<file path="config.mk">
export PLATFORM = ihp-sg13g2
export DESIGN_NAME = soc_network_adapter_fabric
export DESIGN_NICKNAME = d
export VERILOG_FILES = /design/src/rtl/soc_network_adapter_fabric.sv
export SDC_FILE = /design/constraint.sdc
export NUM_CORES = 1
export LEC_CHECK = 0
export BUFFER_PORTS_ARGS = -buffer_cell sg13g2_buf_1
export CAP_MARGIN = 20
export CORE_AREA = 20 20 364 367
export CTS_CLUSTER_DIAMETER = 120
export DETAILED_ROUTE_END_ITERATION = 8
export DIE_AREA = 0 0 384 387
export GPL_TIMING_DRIVEN = 0
export PLACE_DENSITY = 0.67
export SLEW_MARGIN = 20
export SYNTH_ARGS = -nofsm -noshare
export SYNTH_HDL_FRONTEND = slang
export SYNTH_SLANG_ARGS = --single-unit
</file>
<file path="constraint.sdc">
create_clock -name clk -period 3.85 [get_ports clk]
set_input_delay 0.77 -clock clk [delete_from_list [all_inputs] [get_ports clk]]
set_output_delay 0.77 -clock clk [all_outputs]
set_load 0.01 [all_outputs]
</file>
<file path="src/rtl/soc_network_adapter_fabric.sv">
// -----------------------------------------------------------------------------
// soc_network_adapter_fabric
//
// NoC-side fabric of the network adapter. Each of CHANNELS physical channels
// is independent and connects MODULES endpoints to the tile router:
//   ingress: router -> FIFO -> class-routed demux -> mod_in[c][*]
//            packets whose class maps to an index >= MODULES are consumed
//            and counted in drop_count[c] (saturating, cleared by drop_clear)
//   egress : mod_out[c][*] -> packet-locked round-robin arbiter -> FIFO -> router
//
// Ports (c = channel, m = module):
//   clk, rst             clock, synchronous active-high reset
//   noc_in_*[c]          flits from router (flit/last/valid in, ready out)
//   noc_out_*[c]         flits to router (flit/last/valid out, ready in)
//   mod_in_*[c][m]       routed flits to modules (flit/last/valid out, ready in)
//   mod_out_*[c][m]      module packets for NoC (flit/last/valid in, ready out)
//   drop_count[c]        16-bit saturating dropped-packet counters
//   drop_clear           clears every drop counter (wins over an increment)
// -----------------------------------------------------------------------------

// Register-array FIFO with first-word-fall-through read port. Push is refused
// when full even if a pop happens in the same cycle, so o_full never depends
// on the consumer.
module soc_network_adapter_fabric_fifo #(
  parameter int W     = 33,
  parameter int DEPTH = 4
) (
  input  logic         clk,
  input  logic         rst,
  input  logic         i_push,
  input  logic [W-1:0] i_data,
  input  logic         i_pop,
  output logic [W-1:0] o_data,
  output logic         o_empty,
  output logic         o_full
);
  localparam int AW = (DEPTH > 1) ? $clog2(DEPTH) : 1;
  localparam logic [AW:0] FULL_CNT = (AW + 1)'(DEPTH);

  logic [W-1:0]  r_mem [DEPTH];
  logic [AW-1:0] r_wptr;
  logic [AW-1:0] r_rptr;
  logic [AW:0]   r_count;
  logic          w_do_push;
  logic          w_do_pop;

  assign o_full    = (r_count == FULL_CNT);
  assign o_empty   = (r_count == '0);
  assign w_do_push = i_push && !o_full;
  assign w_do_pop  = i_pop && !o_empty;
  assign o_data    = r_mem[r_rptr];

  // Storage carries no reset; only the pointers define what is valid.
  always_ff @(posedge clk) begin
    if (w_do_push) begin
      r_mem[r_wptr] <= i_data;
    end
  end

  always_ff @(posedge clk) begin
    if (rst) begin
      r_wptr  <= '0;
      r_rptr  <= '0;
      r_count <= '0;
    end else begin
      if (w_do_push) r_wptr <= r_wptr + 1'b1;
      if (w_do_pop)  r_rptr <= r_rptr + 1'b1;
      case ({w_do_push, w_do_pop})
        2'b10:   r_count <= r_count + 1'b1;
        2'b01:   r_count <= r_count - 1'b1;
        default: r_count <= r_count;
      endcase
    end
  end
endmodule

module soc_network_adapter_fabric #(
  parameter int FLIT_WIDTH  = 32,
  parameter int CHANNELS    = 2,
  parameter int MODULES     = 2,
  parameter int DEPTH       = 4,
  parameter int CLASS_LSB   = 24,
  parameter int CLASS_WIDTH = 3,
  parameter logic [(2**CLASS_WIDTH)*8-1:0] MAPPING = '1
) (
  input  logic                                         clk,
  input  logic                                         rst,
  input  logic [CHANNELS-1:0][FLIT_WIDTH-1:0]          noc_in_flit,
  input  logic [CHANNELS-1:0]                          noc_in_last,
  input  logic [CHANNELS-1:0]                          noc_in_valid,
  output logic [CHANNELS-1:0]                          noc_in_ready,
  output logic [CHANNELS-1:0][FLIT_WIDTH-1:0]          noc_out_flit,
  output logic [CHANNELS-1:0]                          noc_out_last,
  output logic [CHANNELS-1:0]                          noc_out_valid,
  input  logic [CHANNELS-1:0]                          noc_out_ready,
  output logic [CHANNELS-1:0][MODULES-1:0][FLIT_WIDTH-1:0] mod_in_flit,
  output logic [CHANNELS-1:0][MODULES-1:0]             mod_in_last,
  output logic [CHANNELS-1:0][MODULES-1:0]             mod_in_valid,
  input  logic [CHANNELS-1:0][MODULES-1:0]             mod_in_ready,
  input  logic [CHANNELS-1:0][MODULES-1:0][FLIT_WIDTH-1:0] mod_out_flit,
  input  logic [CHANNELS-1:0][MODULES-1:0]             mod_out_last,
  input  logic [CHANNELS-1:0][MODULES-1:0]             mod_out_valid,
  output logic [CHANNELS-1:0][MODULES-1:0]             mod_out_ready,
  output logic [CHANNELS-1:0][15:0]                    drop_count,
  input  logic                                         drop_clear
);
  localparam int MW = (MODULES > 1) ? $clog2(MODULES) : 1;
  localparam logic [7:0]    MOD_LIMIT = 8'(MODULES);
  localparam logic [MW-1:0] LAST_MOD  = MW'(MODULES - 1);

  typedef enum logic {ST_HEADER, ST_BODY}  rx_state_t;
  typedef enum logic {ST_IDLE, ST_LOCKED}  tx_state_t;

  genvar gi, gj;
  generate
    for (gi = 0; gi < CHANNELS; gi++) begin : g_ch
      // ---------------- ingress ----------------
      logic [FLIT_WIDTH:0]    w_in_head;
      logic                   w_in_empty;
      logic                   w_in_full;
      logic                   w_in_pop;
      logic [CLASS_WIDTH-1:0] w_class;
      logic [7:0]             w_map_tgt;
      logic [7:0]             w_tgt;
      logic                   w_drop;
      logic                   w_tgt_ready;
      rx_state_t              r_rx_state;
      logic [7:0]             r_rx_tgt;
      logic                   r_rx_drop;
      logic [15:0]            r_drop_cnt;

      soc_network_adapter_fabric_fifo #(.W(FLIT_WIDTH + 1), .DEPTH(DEPTH)) u_in_fifo (
        .clk     (clk),
        .rst     (rst),
        .i_push  (noc_in_valid[gi]),
        .i_data  ({noc_in_last[gi], noc_in_flit[gi]}),
        .i_pop   (w_in_pop),
        .o_data  (w_in_head),
        .o_empty (w_in_empty),
        .o_full  (w_in_full)
      );

      assign noc_in_ready[gi] = !rst && !w_in_full;

      assign w_class   = w_in_head[CLASS_LSB +: CLASS_WIDTH];
      assign w_map_tgt = MAPPING[{w_class, 3'b000} +: 8];
      // Header flits are steered by their class; body flits follow the
      // decision latched when the header left the FIFO.
      assign w_tgt  = (r_rx_state == ST_BODY) ? r_rx_tgt  : w_map_tgt;
      assign w_drop = (r_rx_state == ST_BODY) ? r_rx_drop : (w_map_tgt >= MOD_LIMIT);

      always_comb begin
        w_tgt_ready = 1'b0;
        for (int m = 0; m < MODULES; m++) begin
          if (w_tgt == 8'(m)) w_tgt_ready = mod_in_ready[gi][m];
        end
      end

      // Dropped flits are consumed without waiting on any module.
      assign w_in_pop = !rst && !w_in_empty && (w_drop || w_tgt_ready);

      for (gj = 0; gj < MODULES; gj++) begin : g_mod_in
        assign mod_in_valid[gi][gj] = !rst && !w_in_empty && !w_drop && (w_tgt == 8'(gj));
        assign mod_in_flit[gi][gj]  = w_in_head[FLIT_WIDTH-1:0];
        assign mod_in_last[gi][gj]  = w_in_head[FLIT_WIDTH];
      end

      always_ff @(posedge clk) begin
        if (rst) begin
          r_rx_state <= ST_HEADER;
          r_rx_tgt   <= '0;
          r_rx_drop  <= 1'b0;
          r_drop_cnt <= '0;
        end else begin
          if (w_in_pop) begin
            if (w_in_head[FLIT_WIDTH]) begin
              r_rx_state <= ST_HEADER;
            end else begin
              r_rx_state <= ST_BODY;
              r_rx_tgt   <= w_tgt;
              r_rx_drop  <= w_drop;
            end
          end
          if (drop_clear) begin
            r_drop_cnt <= '0;
          end else if (w_in_pop && (r_rx_state == ST_HEADER) && w_drop &&
                       (r_drop_cnt != 16'hFFFF)) begin
            r_drop_cnt <= r_drop_cnt + 16'd1;
          end
        end
      end

      assign drop_count[gi] = r_drop_cnt;

      // ---------------- egress ----------------
      tx_state_t           r_tx_state;
      logic [MW-1:0]       r_rr;
      logic [MW-1:0]       r_grant;
      logic [MW-1:0]       w_grant;
      logic [MW-1:0]       w_hi;
      logic [MW-1:0]       w_lo;
      logic                w_hi_found;
      logic                w_lo_found;
      logic                w_sel_valid;
      logic [FLIT_WIDTH:0] w_sel_data;
      logic                w_eg_push;
      logic                w_eg_full;
      logic                w_eg_empty;
      logic [FLIT_WIDTH:0] w_eg_head;

      // Round-robin: the lowest valid index at or above rr wins; otherwise
      // the lowest valid index below rr (wrap-around).
      always_comb begin
        w_hi       = '0;
        w_lo       = '0;
        w_hi_found = 1'b0;
        w_lo_found = 1'b0;
        for (int m = 0; m < MODULES; m++) begin
          if (mod_out_valid[gi][m]) begin
            if (m >= int'(r_rr)) begin
              if (!w_hi_found) begin
                w_hi       = MW'(m);
                w_hi_found = 1'b1;
              end
            end else if (!w_lo_found) begin
              w_lo       = MW'(m);
              w_lo_found = 1'b1;
            end
          end
        end
        if (r_tx_state == ST_LOCKED) w_grant = r_grant;
        else if (w_hi_found)         w_grant = w_hi;
        else if (w_lo_found)         w_grant = w_lo;
        else                         w_grant = r_rr;
      end

      always_comb begin
        w_sel_valid = 1'b0;
        w_sel_data  = '0;
        for (int m = 0; m < MODULES; m++) begin
          if (w_grant == MW'(m)) begin
            w_sel_valid = mod_out_valid[gi][m];
            w_sel_data  = {mod_out_last[gi][m], mod_out_flit[gi][m]};
          end
        end
      end

      for (gj = 0; gj < MODULES; gj++) begin : g_mod_out
        assign mod_out_ready[gi][gj] = !rst && !w_eg_full && (w_grant == MW'(gj));
      end

      assign w_eg_push = !rst && w_sel_valid && !w_eg_full;

      soc_network_adapter_fabric_fifo #(.W(FLIT_WIDTH + 1), .DEPTH(DEPTH)) u_eg_fifo (
        .clk     (clk),
        .rst     (rst),
        .i_push  (w_eg_push),
        .i_data  (w_sel_data),
        .i_pop   (noc_out_valid[gi] && noc_out_ready[gi]),
        .o_data  (w_eg_head),
        .o_empty (w_eg_empty),
        .o_full  (w_eg_full)
      );

      assign noc_out_valid[gi] = !rst && !w_eg_empty;
      assign noc_out_flit[gi]  = w_eg_head[FLIT_WIDTH-1:0];
      assign noc_out_last[gi]  = w_eg_head[FLIT_WIDTH];

      // Grant stays on one module from its first flit until its last flit,
      // so packets from different modules never interleave.
      always_ff @(posedge clk) begin
        if (rst) begin
          r_tx_state <= ST_IDLE;
          r_rr       <= '0;
          r_grant    <= '0;
        end else if (w_eg_push) begin
          if (w_sel_data[FLIT_WIDTH]) begin
            r_tx_state <= ST_IDLE;
            r_rr       <= (w_grant == LAST_MOD) ? '0 : w_grant + 1'b1;
          end else begin
            r_tx_state <= ST_LOCKED;
            r_grant    <= w_grant;
          end
        end
      end
    end
  endgenerate
endmodule

</file>
==> out/metrics.yaml, run 1 <==
max-vdd-ir-drop_mv: 5.777
worst_pin_slew_ns: 0.4542
cts.path.max_buffers: 3
final_common_cell: "sg13g2_buf_1"
ys_dominant_reg_cell: "sg13g2_dfrbpq_1"
total_number_of_nets_in_the_final_design: 3478
timing.final.setup_violations: 0
worst_path_max_delay_cell: "sg13g2_buf_1"
power.share.switching_pct: 20.52
htree_levels: 4
placement_rows: 91
fmaxAchievable_mhz: 291.4
vias: 17770
cell_taking_the_most_area_after_synthesis: "sg13g2_dfrbpq_1"
clock_latency_ns: 0.34
pin_count_of_the_biggest_net_entering_global_routing: 17
cts_post_setup_buffers_inserted: 0
num_tap_cells: 0
postCtsHoldBufs: 0
power_density_nw_per_um2: 356.6
quantity_of_gates_resized_following_cts: 0
final.setup_skew_ns: 0.006314
worst_setup_path_start_kind: "input port"
global_route.overflow_total: 0
areaGrowthSynthToFinish_pct: 24.41
post-dp-hpwl_um: 82640
fin_tns_setup_ns: 0
synth_area_leaders: "sg13g2_dfrbpq_1, sg13g2_mux2_1, sg13g2_mux4_1"
port-buffer-count: 454
cts_made_buffers: 95
count_of_max_cap_constraint_violations: 0
drive_above_1_share_pct: 7.134
min-delay-path-class: "flop to flop"
critical_path.endpoint_type: "output port"
violations: "max-fanout violations"
max_stage_delay_ns: 0.28
comb_power_share_pct: 21.3
die_height_um: 387
clk_transition_reported_paths_ns: 0.02
unrepaired_setup_endpoints_after_global_routing: "false"
postRouteAntennaNets: 0
max-slew-margin-rel_pct: 81.89
criticalPathCategory: "input port to output port"
mostFrequentLayoutCells: "sg13g2_buf_1, sg13g2_dfrbpq_1, sg13g2_tiehi"
synth.ff_latch_count: 622
power_switching_mw: 4.813
final.min_clock_period_ns: 3.432
p_total_mw: 23.46
initial_utilization_pct: 44.72
cp.required_ns: 3.08
cp_data_arrival_time_ns: 2.66
post-route-drc-count: 0
p_leak_nw: 3747
post_synth_num_cell_types: 39
critical_path.max_fanout: 8
syn_area_um2: 52870
clock_tree.root_cell: "sg13g2_buf_16"
floorplan.core_area_um2: 118200
synth.top_cell.area_share_pct: 57.63
ys.warnings.count: 1
ios: 455
internal_power_mw: 18.64
category_of_cells_accounting_for_the_largest_share_of_critical_path_delay: "buffers and inverters"
finalHoldViolations: 0
finalCritPeriodShare_pct: 89.14
dieWidth_um: 384
cp_cell_sequence: "buf_1 > buf_8 > buf_1 > buf_1 > buf_1 > buf_2 > buf_1 > buf_1 > buf_2 > nor2_1 > buf_1"
power.share.sequential_pct: 54.9
cts_tree: "done"
crit_buf_inv: 10
design.die.area_um2: 148600
crit_top_cell: "sg13g2_buf_1"
detail_route.first_pass.iterations: 4
synthesis.instances: 1998
drv_fanout: 1
routabilityCongestion: 0.5680
antenna_found_initial: 3
synthesis.area_per_instance_um2: 26.46
yosysSeqAreaShare_pct: 57.63
routed_via_density: 5.438
wl_per_cell_um: 32.04
power.clock.fraction_pct: 23.8
layout.filler_cells: 5980
numClockSinks: 622
maxSlewViolCount: 0
initial_detailed_routing_violation_count: 646
grt_first_pass_wirelength_um: 155400
detail_route.wirelength_um: 104700
grt_util_all_layers_pct: 9.069
via_count_of_the_first_global_routing_pass: 19990
run_status: "finished with violations"
[area by class of cell]
type | instances | area [um^2] | share of cell area, %
multi-input cells | 1116 | 19560 | 29.73
repair buffers | 549 | 3986 | 6.060
flip-flops and latches | 622 | 30470 | 46.32
inverters | 29 | 159.7 | 0.2427
diodes | 1 | 5.443 | 0.008275
clock inverters | 1 | 7.258 | 0.01103
clock buffers | 97 | 4400 | 6.689
plain buffers | 230 | 2676 | 4.069
tie cells | 622 | 4514 | 6.863
[synthesized netlist by cell type, types with 6 or more instances]
cell / n
sg13g2_nor3_2: 10
sg13g2_buf_2: 36
sg13g2_buf_1: 118
sg13g2_nand2_1: 30
sg13g2_a21oi_1: 32
sg13g2_inv_1: 28
sg13g2_nor2b_1: 10
sg13g2_dfrbpq_1: 622
sg13g2_nand3_1: 11
sg13g2_or2_1: 10
sg13g2_o21ai_1: 23
sg13g2_mux4_1: 132
sg13g2_nor3_1: 25
sg13g2_xor2_1: 13
sg13g2_mux2_1: 599
sg13g2_buf_8: 43
sg13g2_nand4_1: 7
sg13g2_nand3b_1: 6
sg13g2_nand2b_1: 10
sg13g2_xnor2_1: 26
sg13g2_and2_1: 14
sg13g2_buf_4: 32
sg13g2_nor2_1: 131
[power by group through the flow]
stage	registers, mW	clock network (mW)	logic, mW
2_1_floorplan	12.6	0	3.63
3_3_place_gp	12.8	0	4.93
3_5_place_dp	13.0	0	5.06
4_1_cts	12.9	5.65	5.10
5_1_grt	13.1	5.88	5.48
6_report	12.9	5.58	5.01
[cells by family after synthesis]
kind of cell | Yosys count | share of synthesized area, %
flip-flops | 622 | 57.63
multiplexers | 731 | 30.07
XOR/XNOR | 39 | 1.071
AO/OA/AOI/OAI | 64 | 1.184
buffers and inverters | 259 | 5.364
other | 1 | 0.01373
AND/OR/NAND/NOR | 282 | 4.667
[state kept, by name (all words and copies together), names as in the netlist, named ones only]
name / count
g_ch.r_grant: 2
g_ch.r_rx_drop: 2
g_ch.u_in_fifo.r_rptr: 4
g_ch.r_tx_state: 2
g_ch.u_in_fifo.r_wptr: 4
g_ch.u_in_fifo.r_count: 6
g_ch.u_eg_fifo.r_mem: 264
g_ch.r_rx_tgt: 16
g_ch.u_eg_fifo.r_wptr: 4
g_ch.r_rr: 2
g_ch.u_eg_fifo.r_rptr: 4
g_ch.u_in_fifo.r_mem: 264
g_ch.r_drop_cnt: 32
g_ch.r_rx_state: 2
g_ch.u_eg_fifo.r_count: 6
[path summary, 6_finish.rpt]
check / from / end / slack [ns] / depth (start not counted)
hold reg to reg: g_ch[0].r_rx_tgt[7] / g_ch[0].r_rx_tgt[7] / 0.30 / 2
hold / removal: g_ch[0].r_rx_tgt[7] / g_ch[0].r_rx_tgt[7] / 0.30 / 2
setup / recovery: rst / noc_out_valid[1] / 0.42 / 11
setup reg to reg: g_ch[0].r_rr / g_ch[0].u_eg_fifo.r_mem[0][17] / 1.88 / 9
[tightest hold or removal path: cells and delay by family (launching register included)]
family | cells | cell delay (ns)
flip-flops | 1 | 0.17
AND/OR/NAND/NOR | 2 | 0.09
[metrics by stage]
| step | util [%] | instance area, um^2 | hold slack, ns | worst slack (ns) | cells |
|---|---|---|---|---|---|
| final | 55.64 | 65780 | 0.3040 | 0.4180 | 3267 |
| after detailed placement | 51.90 | 61360 | 0.2967 | 0.1308 | 3167 |
| after global routing | 55.64 | 65770 | 0.3154 | 0.1475 | 3266 |
| after CTS | 55.63 | 65760 | 0.3047 | 0.1502 | 3265 |
| after global placement | 51.32 | 60670 | 0.2881 | 0.9723 | 3073 |
| after floorplan | - | 57380 | 0.2810 | 1.688 | 2619 |
[routing by layer]
layer / vias to the layer above / wire length, um / GRT usage, %
Metal5: - / 61 / 0
Metal4: 10 / 467 / 0
Metal3: 135 / 47350 / 15.02
Metal2: 7976 / 56790 / 21.94
Metal1: 9646 / - / -
Power figures use the tool's default switching activity.
==> inputs of run 2 (changes only) <==
--- a/config.mk
+++ b/config.mk
@@ -13,6 +13,7 @@
 export DIE_AREA = 0 0 384 387
 export GPL_TIMING_DRIVEN = 0
 export PLACE_DENSITY = 0.67
+export RECOVER_POWER = 100
 export SLEW_MARGIN = 20
 export SYNTH_ARGS = -nofsm -noshare
 export SYNTH_HDL_FRONTEND = slang
==> run 2 against run 1 <==
Effect of this change:
- the flow still finishes with violations (max-fanout violations)
- clock skew about the same
- wire length about the same
- count of clock-buffer cells in the layout unchanged
- sequential cell count unchanged
- core utilization decreased by 0.73 points
- maximum frequency increased by 0.40%
- largest cell class unchanged
- cell area decreased by 1.3%
- global-route usage unchanged
- critical path depth unchanged
- power decreased by 0.30%
- largest power group unchanged
==> out/metrics.yaml, run 2 (synthesized netlist as in run 1, its figures left out) <==
clk_transition_reported_paths_ns: 0.03
clock_latency_ns: 0.34
design.die.area_um2: 148600
routed_via_density: 5.455
final.min_clock_period_ns: 3.418
placement_rows: 91
areaGrowthSynthToFinish_pct: 22.77
initial_utilization_pct: 44.72
layout.filler_cells: 6066
antenna_found_initial: 3
critical_path.max_fanout: 8
wl_per_cell_um: 32.06
worst_setup_slack_final_ns: 0.4318
cts_tree: "done"
grt_util_all_layers_pct: 9.069
layout_top_registers: "g_ch.u_eg_fifo.r_mem (264), g_ch.u_in_fifo.r_mem (264), g_ch.r_drop_cnt (32)"
min-delay-path-class: "flop to flop"
worst_slack_at_placement_ns: 0.1308
grt_first_pass_wirelength_um: 155400
run_status: "finished with violations"
pin_count_of_the_biggest_net_entering_global_routing: 17
worst_setup_path_start_kind: "input port"
final-instance-count-excl-fill: 3267
detail_route.first_pass.iterations: 4
final.setup_skew_ns: 0.005853
cp_data_arrival_time_ns: 2.65
via_count_of_the_first_global_routing_pass: 19990
mostFrequentLayoutCells: "sg13g2_buf_1, sg13g2_dfrbpq_1, sg13g2_tiehi"
fin_tns_setup_ns: 0
finalCritPeriodShare_pct: 88.78
postCtsHoldBufs: 0
ios: 455
drv_fanout: 1
max-slew-margin-rel_pct: 81.90
postRouteAntennaNets: 0
total_number_of_nets_in_the_final_design: 3478
unrepaired_setup_endpoints_after_global_routing: "false"
placed_cells_incl_taps: 3167
final_util_pct: 54.91
port-buffer-count: 454
global_route.overflow_total: 0
post-route-drc-count: 0
worst_pin_slew_ns: 0.4539
criticalPathCategory: "input port to output port"
final_common_cell: "sg13g2_buf_1"
drive_above_1_share_pct: 4.042
count_of_max_cap_constraint_violations: 0
clock_tree.root_cell: "sg13g2_buf_16"
floorplan.core_area_um2: 118200
critical_path.endpoint_type: "output port"
num_tap_cells: 0
die_height_um: 387
maxSlewViolCount: 0
fmaxAchievable_mhz: 292.6
routabilityCongestion: 0.5680
detail_route.wirelength_um: 104700
numClockSinks: 622
post-dp-hpwl_um: 82640
max-vdd-ir-drop_mv: 5.777
initial_detailed_routing_violation_count: 656
finalHoldViolations: 0
power_density_nw_per_um2: 360.3
htree_levels: 4
timing.final.setup_violations: 0
cp.required_ns: 3.08
dieWidth_um: 384
p_total_mw: 23.39
cts.path.max_buffers: 3
violations: "max-fanout violations"
cts_made_buffers: 95
p_leak_nw: 3768
vias: 17820
## run 2: cell count changes in the layout (fill, tap and decap cells not counted), sizes merged
cell	delta
buf	-1
dlygate4sd2	+1
## run 2: report_power, final
| group | internal (mW) | total (mW) | switching [mW] |
|---|---|---|---|
| registers | 12.1 | 12.9 | 0.807 |
| logic | 2.86 | 4.93 | 2.07 |
| clock network | 3.66 | 5.58 | 1.92 |
| total | 18.6 | 23.4 | 4.80 |
## run 2: timing repair
| action | CTS | global route |
|---|---|---|
| setup endpoints to repair | 0 | 1 |
| setup buffers | 0 | 0 |
| endpoints found under the hold margin | 0 | 0 |
| gates resized for setup | 0 | 1 |
## run 2: through the flow
stage	hold WS (ns)	instance area [um^2]
final	0.3006	64910
after global routing	0.3154	64910
after CTS	0.3047	65760
after detailed placement	0.2967	61360
after global placement	0.2881	60670
after floorplan	0.2810	57380
## run 2: per-layer routing
metal	vias up	routed length, um	global-route usage (%)
Metal3	123	47470	15.02
Metal5	-	59	0
Metal4	12	474	0
Metal1	9650	-	-
Metal2	8037	56730	21.94
## run 2: area by class of cell
class                           count  area, um^2  share of cell area [%]
Clock inverter                      1       7.258                 0.01118
Clock buffer                       97        4400                   6.778
Antenna cell                        1       5.443                0.008386
Timing Repair Buffer              549        3986                   6.141
Multi-Input combinational cell   1116       19470                   30.00
Buffer                            230        1898                   2.924
Tie cell                          622        4514                   6.954
Inverter                           29       159.7                  0.2460
Sequential cell                   622       30470                   46.94
## run 2: final timing paths
kind | startpoint | endpoint | slack, ns | cells past startpoint
setup / recovery | rst | noc_out_valid[1] | 0.43 | 11
hold / removal | g_ch[1].r_drop_cnt[13] | g_ch[1].r_drop_cnt[13] | 0.30 | 2
hold reg to reg | g_ch[1].r_drop_cnt[13] | g_ch[1].r_drop_cnt[13] | 0.30 | 2
setup reg to reg | g_ch[1].u_eg_fifo.r_count[1] | g_ch[1].u_eg_fifo.r_mem[1][11] | 1.74 | 12
## run 2: worst max-delay path: stages
cell and delay (ns):
sg13g2_buf_1 0.09, sg13g2_buf_8 0.09, sg13g2_buf_1 0.19, sg13g2_buf_1 0.16
sg13g2_buf_1 0.19, sg13g2_buf_2 0.19, sg13g2_buf_1 0.28, sg13g2_buf_1 0.22
sg13g2_buf_2 0.23, sg13g2_nor2_1 0.07, sg13g2_buf_1 0.15
==> inputs of run 3 (changes only) <==
--- a/config.mk
+++ b/config.mk
@@ -5,14 +5,16 @@
 export SDC_FILE = /design/constraint.sdc
 export NUM_CORES = 1
 export LEC_CHECK = 0
+export ABC_AREA = 1
+export ABC_CLOCK_PERIOD_IN_PS = 3650
 export BUFFER_PORTS_ARGS = -buffer_cell sg13g2_buf_1
 export CAP_MARGIN = 20
-export CORE_AREA = 20 20 364 367
+export CORE_AREA = 20 20 367 370
 export CTS_CLUSTER_DIAMETER = 120
 export DETAILED_ROUTE_END_ITERATION = 8
-export DIE_AREA = 0 0 384 387
+export DIE_AREA = 0 0 387 390
 export GPL_TIMING_DRIVEN = 0
-export PLACE_DENSITY = 0.67
+export PLACE_DENSITY = 0.66
 export RECOVER_POWER = 100
 export SLEW_MARGIN = 20
 export SYNTH_ARGS = -nofsm -noshare
==> constraint.sdc (replaced) <==
create_clock -name clk -period 3.65 [get_ports clk]
set_input_delay 0.73 -clock clk [delete_from_list [all_inputs] [get_ports clk]]
set_output_delay 0.73 -clock clk [all_outputs]
set_load 0.01 [all_outputs]
==> run 3 against run 2 <==
Effect of this change:
- the run still ends with max-fanout violations unresolved
- non-clock buffer count rose by 158
- synthesized area is 1.5% higher
- cell area is 3.2% higher
- largest power group unchanged
- core utilization rose by 1.3 points
- synthesized cell count up 51%
- cell count is 34% higher
- clock power increased by 6.8%
- wire length grew 16%
- critical path depth grew 8
- worst setup slack better by 0.34 ns
==> out/metrics.yaml, run 3 <==
run_status: "finished with violations"
violations: "max-fanout violations"
cell_taking_the_most_area_after_synthesis: "sg13g2_dfrbpq_1"
synth_area_leaders: "sg13g2_dfrbpq_1, sg13g2_mux2_1, sg13g2_nand2_1"
final_common_cell: "sg13g2_buf_1"
vias: 24020
numClockSinks: 622
areaGrowthSynthToFinish_pct: 24.79
criticalPathCategory: "input port to flop"
placement_rows: 91
finalCritPeriodShare_pct: 78.85
unrepaired_setup_endpoints_after_global_routing: "false"
detail_route.first_pass.iterations: 4
synth.top_cell.area_share_pct: 56.76
synthesis.instances: 3022
post_synth_num_cell_types: 30
synth.ff_latch_count: 622
crit_top_cell: "sg13g2_buf_1"
drv_fanout: 1
synthXorXnorAreaFrac_pct: 0.6490
placed_cells_incl_taps: 4280
clock_latency_ns: 0.37
cp_cell_sequence: "buf_1 > inv_1 > o21ai_1 > nand2_1 > nand2_1 > buf_1 > inv_1 > nor2_1 > nand2_1 > nand2_1 > buf_1 > inv_1 > nor2_1 > inv_1 > nor2_1 > buf_1 > buf_1 > buf_1 > mux2_1"
total_number_of_nets_in_the_final_design: 4591
postCtsHoldBufs: 0
drive_above_1_share_pct: 3.425
busiest_layer: "Metal2"
die_height_um: 390
cts_post_setup_buffers_inserted: 0
maxSlewViolCount: 0
design.die.area_um2: 150900
final_util_pct: 56.20
fin_tns_setup_ns: 0
layout_top_registers: "g_ch.u_eg_fifo.r_mem (264), g_ch.u_in_fifo.r_mem (264), g_ch.r_drop_cnt (32)"
routed_via_density: 5.486
port-buffer-count: 453
worst_pin_slew_ns: 0.3883
clock_tree.root_cell: "sg13g2_buf_16"
synth_top_cells_by_count: "sg13g2_dfrbpq_1, sg13g2_nand2_1, sg13g2_a21oi_1, sg13g2_mux2_1, sg13g2_o21ai_1"
yosysSeqAreaShare_pct: 56.76
final.min_clock_period_ns: 2.878
wl_per_cell_um: 27.86
grt_first_pass_wirelength_um: 182400
category_of_cells_accounting_for_the_largest_share_of_critical_path_delay: "buffers and inverters"
pin_count_of_the_biggest_net_entering_global_routing: 17
timing.final.setup_violations: 0
max_stage_delay_ns: 0.28
ios: 455
htree_levels: 4
post-route-drc-count: 0
final.setup_skew_ns: 0.05668
detail_route.wirelength_um: 122000
finalHoldViolations: 0
cts_made_buffers: 96
use_metal4_pct: 0.07142
worst_slack_at_placement_ns: 0.8063
fmaxAchievable_mhz: 347.5
crit_buf_inv: 10
synthSimpleGateAreaFrac_pct: 12.22
count_of_max_cap_constraint_violations: 0
critical_path.max_fanout: 8
dieWidth_um: 387
num_tap_cells: 0
max-slew-margin-rel_pct: 84.52
cp_data_arrival_time_ns: 3.12
antenna-diode-count: 0
worst_setup_slack_final_ns: 0.7719
quantity_of_gates_resized_following_cts: 0
grt_util_all_layers_pct: 10.29
critical_path.endpoint_type: "flop"
p_leak_nw: 3625
final-instance-count-excl-fill: 4379
antenna_found_initial: 0
ys.warnings.count: 1
globalRoutemetal2Util_pct: 24.13
via_count_of_the_first_global_routing_pass: 25220
whs_ns: 0.2809
synth_comb_area_leader: "compound AO/OA/AOI/OAI gates"
initial_utilization_pct: 45.03
power_density_nw_per_um2: 356.5
clk_transition_reported_paths_ns: 0.02
globalRoutemetal3Util_pct: 17.53
syn_area_um2: 53680
synthesis.area_per_instance_um2: 17.76
initial_detailed_routing_violation_count: 1118
cts.path.max_buffers: 3
worst_path_max_delay_cell: "sg13g2_buf_1"
routabilityCongestion: 0.5552
mostFrequentLayoutCells: "sg13g2_buf_1, sg13g2_dfrbpq_1, sg13g2_tiehi"
cts_tree: "done"
worst_setup_path_start_kind: "input port"
synth.area.mux_share_pct: 10.82
cp.required_ns: 3.89
global_route.overflow_total: 0
synth-compound-area-share_pct: 13.16
post-dp-hpwl_um: 95240
min-delay-path-class: "flop to flop"
floorplan.core_area_um2: 119200
ys_dominant_reg_cell: "sg13g2_dfrbpq_1"
max-vdd-ir-drop_mv: 9.448
postRouteAntennaNets: 0
synth.most_common_cell: "sg13g2_dfrbpq_1"
-- run 3: changes by cell type in the layout (fill, tap and decap cells not counted), sizes merged, moves of 132 or more --
cell,before,now
nand2,30,635
a21oi,36,329
mux2,599,320
buf,874,1033
o21ai,23,291
mux4,132,0
-- run 3: kinds of logic (layout without fill, tap and decap cells) --
logic type | after synthesis | after routing
and+or+nand+nor | 845 | 845
AOI/OAI and AO/OA | 750 | 750
DFF | 622 | 622
buffers and inverters | 460 | 1196
muxes | 320 | 320
xor gates and xnor gates | 24 | 24
other | 1 | 622
-- run 3: metrics by stage --
stage | power [mW] | area (um^2)
after floorplan | 16.09 | 58190
after global placement | 17.77 | 61480
after detailed placement | 18.05 | 62810
after CTS | 24.04 | 67270
after global routing | 24.95 | 66990
final | 23.88 | 66990
-- run 3: worst paths after layout --
kind | endpoint | start | depth (start not counted) | slack [ns]
setup / recovery | g_ch[0].u_eg_fifo.r_mem[3][6] | mod_out_valid[1] | 19 | 0.77
hold / removal | g_ch[1].u_in_fifo.r_rptr[1] | g_ch[1].u_in_fifo.r_rptr[1] | 1 | 0.28
setup reg to reg | g_ch[1].r_drop_cnt[7] | g_ch[1].r_drop_cnt[0] | 16 | 0.87
hold reg to reg | g_ch[1].u_in_fifo.r_rptr[1] | g_ch[1].u_in_fifo.r_rptr[1] | 1 | 0.28
-- run 3: layer usage --
metal / wire length (um) / part of all wire (%)
Metal3: 56470 / 46
Metal2: 62960 / 52
Metal4: 2579 / 2.1
Metal5: 0 / 0
-- run 3: final cells by class --
class,count,area (um^2)
Inverter,160,883.6
Sequential cell,622,30470
Clock buffer,98,4445
Tie cell,622,4514
Clock inverter,1,10.89
Fill cell,6479,52220
Timing Repair Buffer,637,4623
Buffer,300,2326
Multi-Input combinational cell,1939,19720
-- run 3: power by group --
part / internal (mW) / total, mW / switching (mW)
Clock: 3.90 / 5.96 / 2.05
Combinational: 2.02 / 4.80 / 2.78
Sequential: 12.4 / 13.1 / 0.740
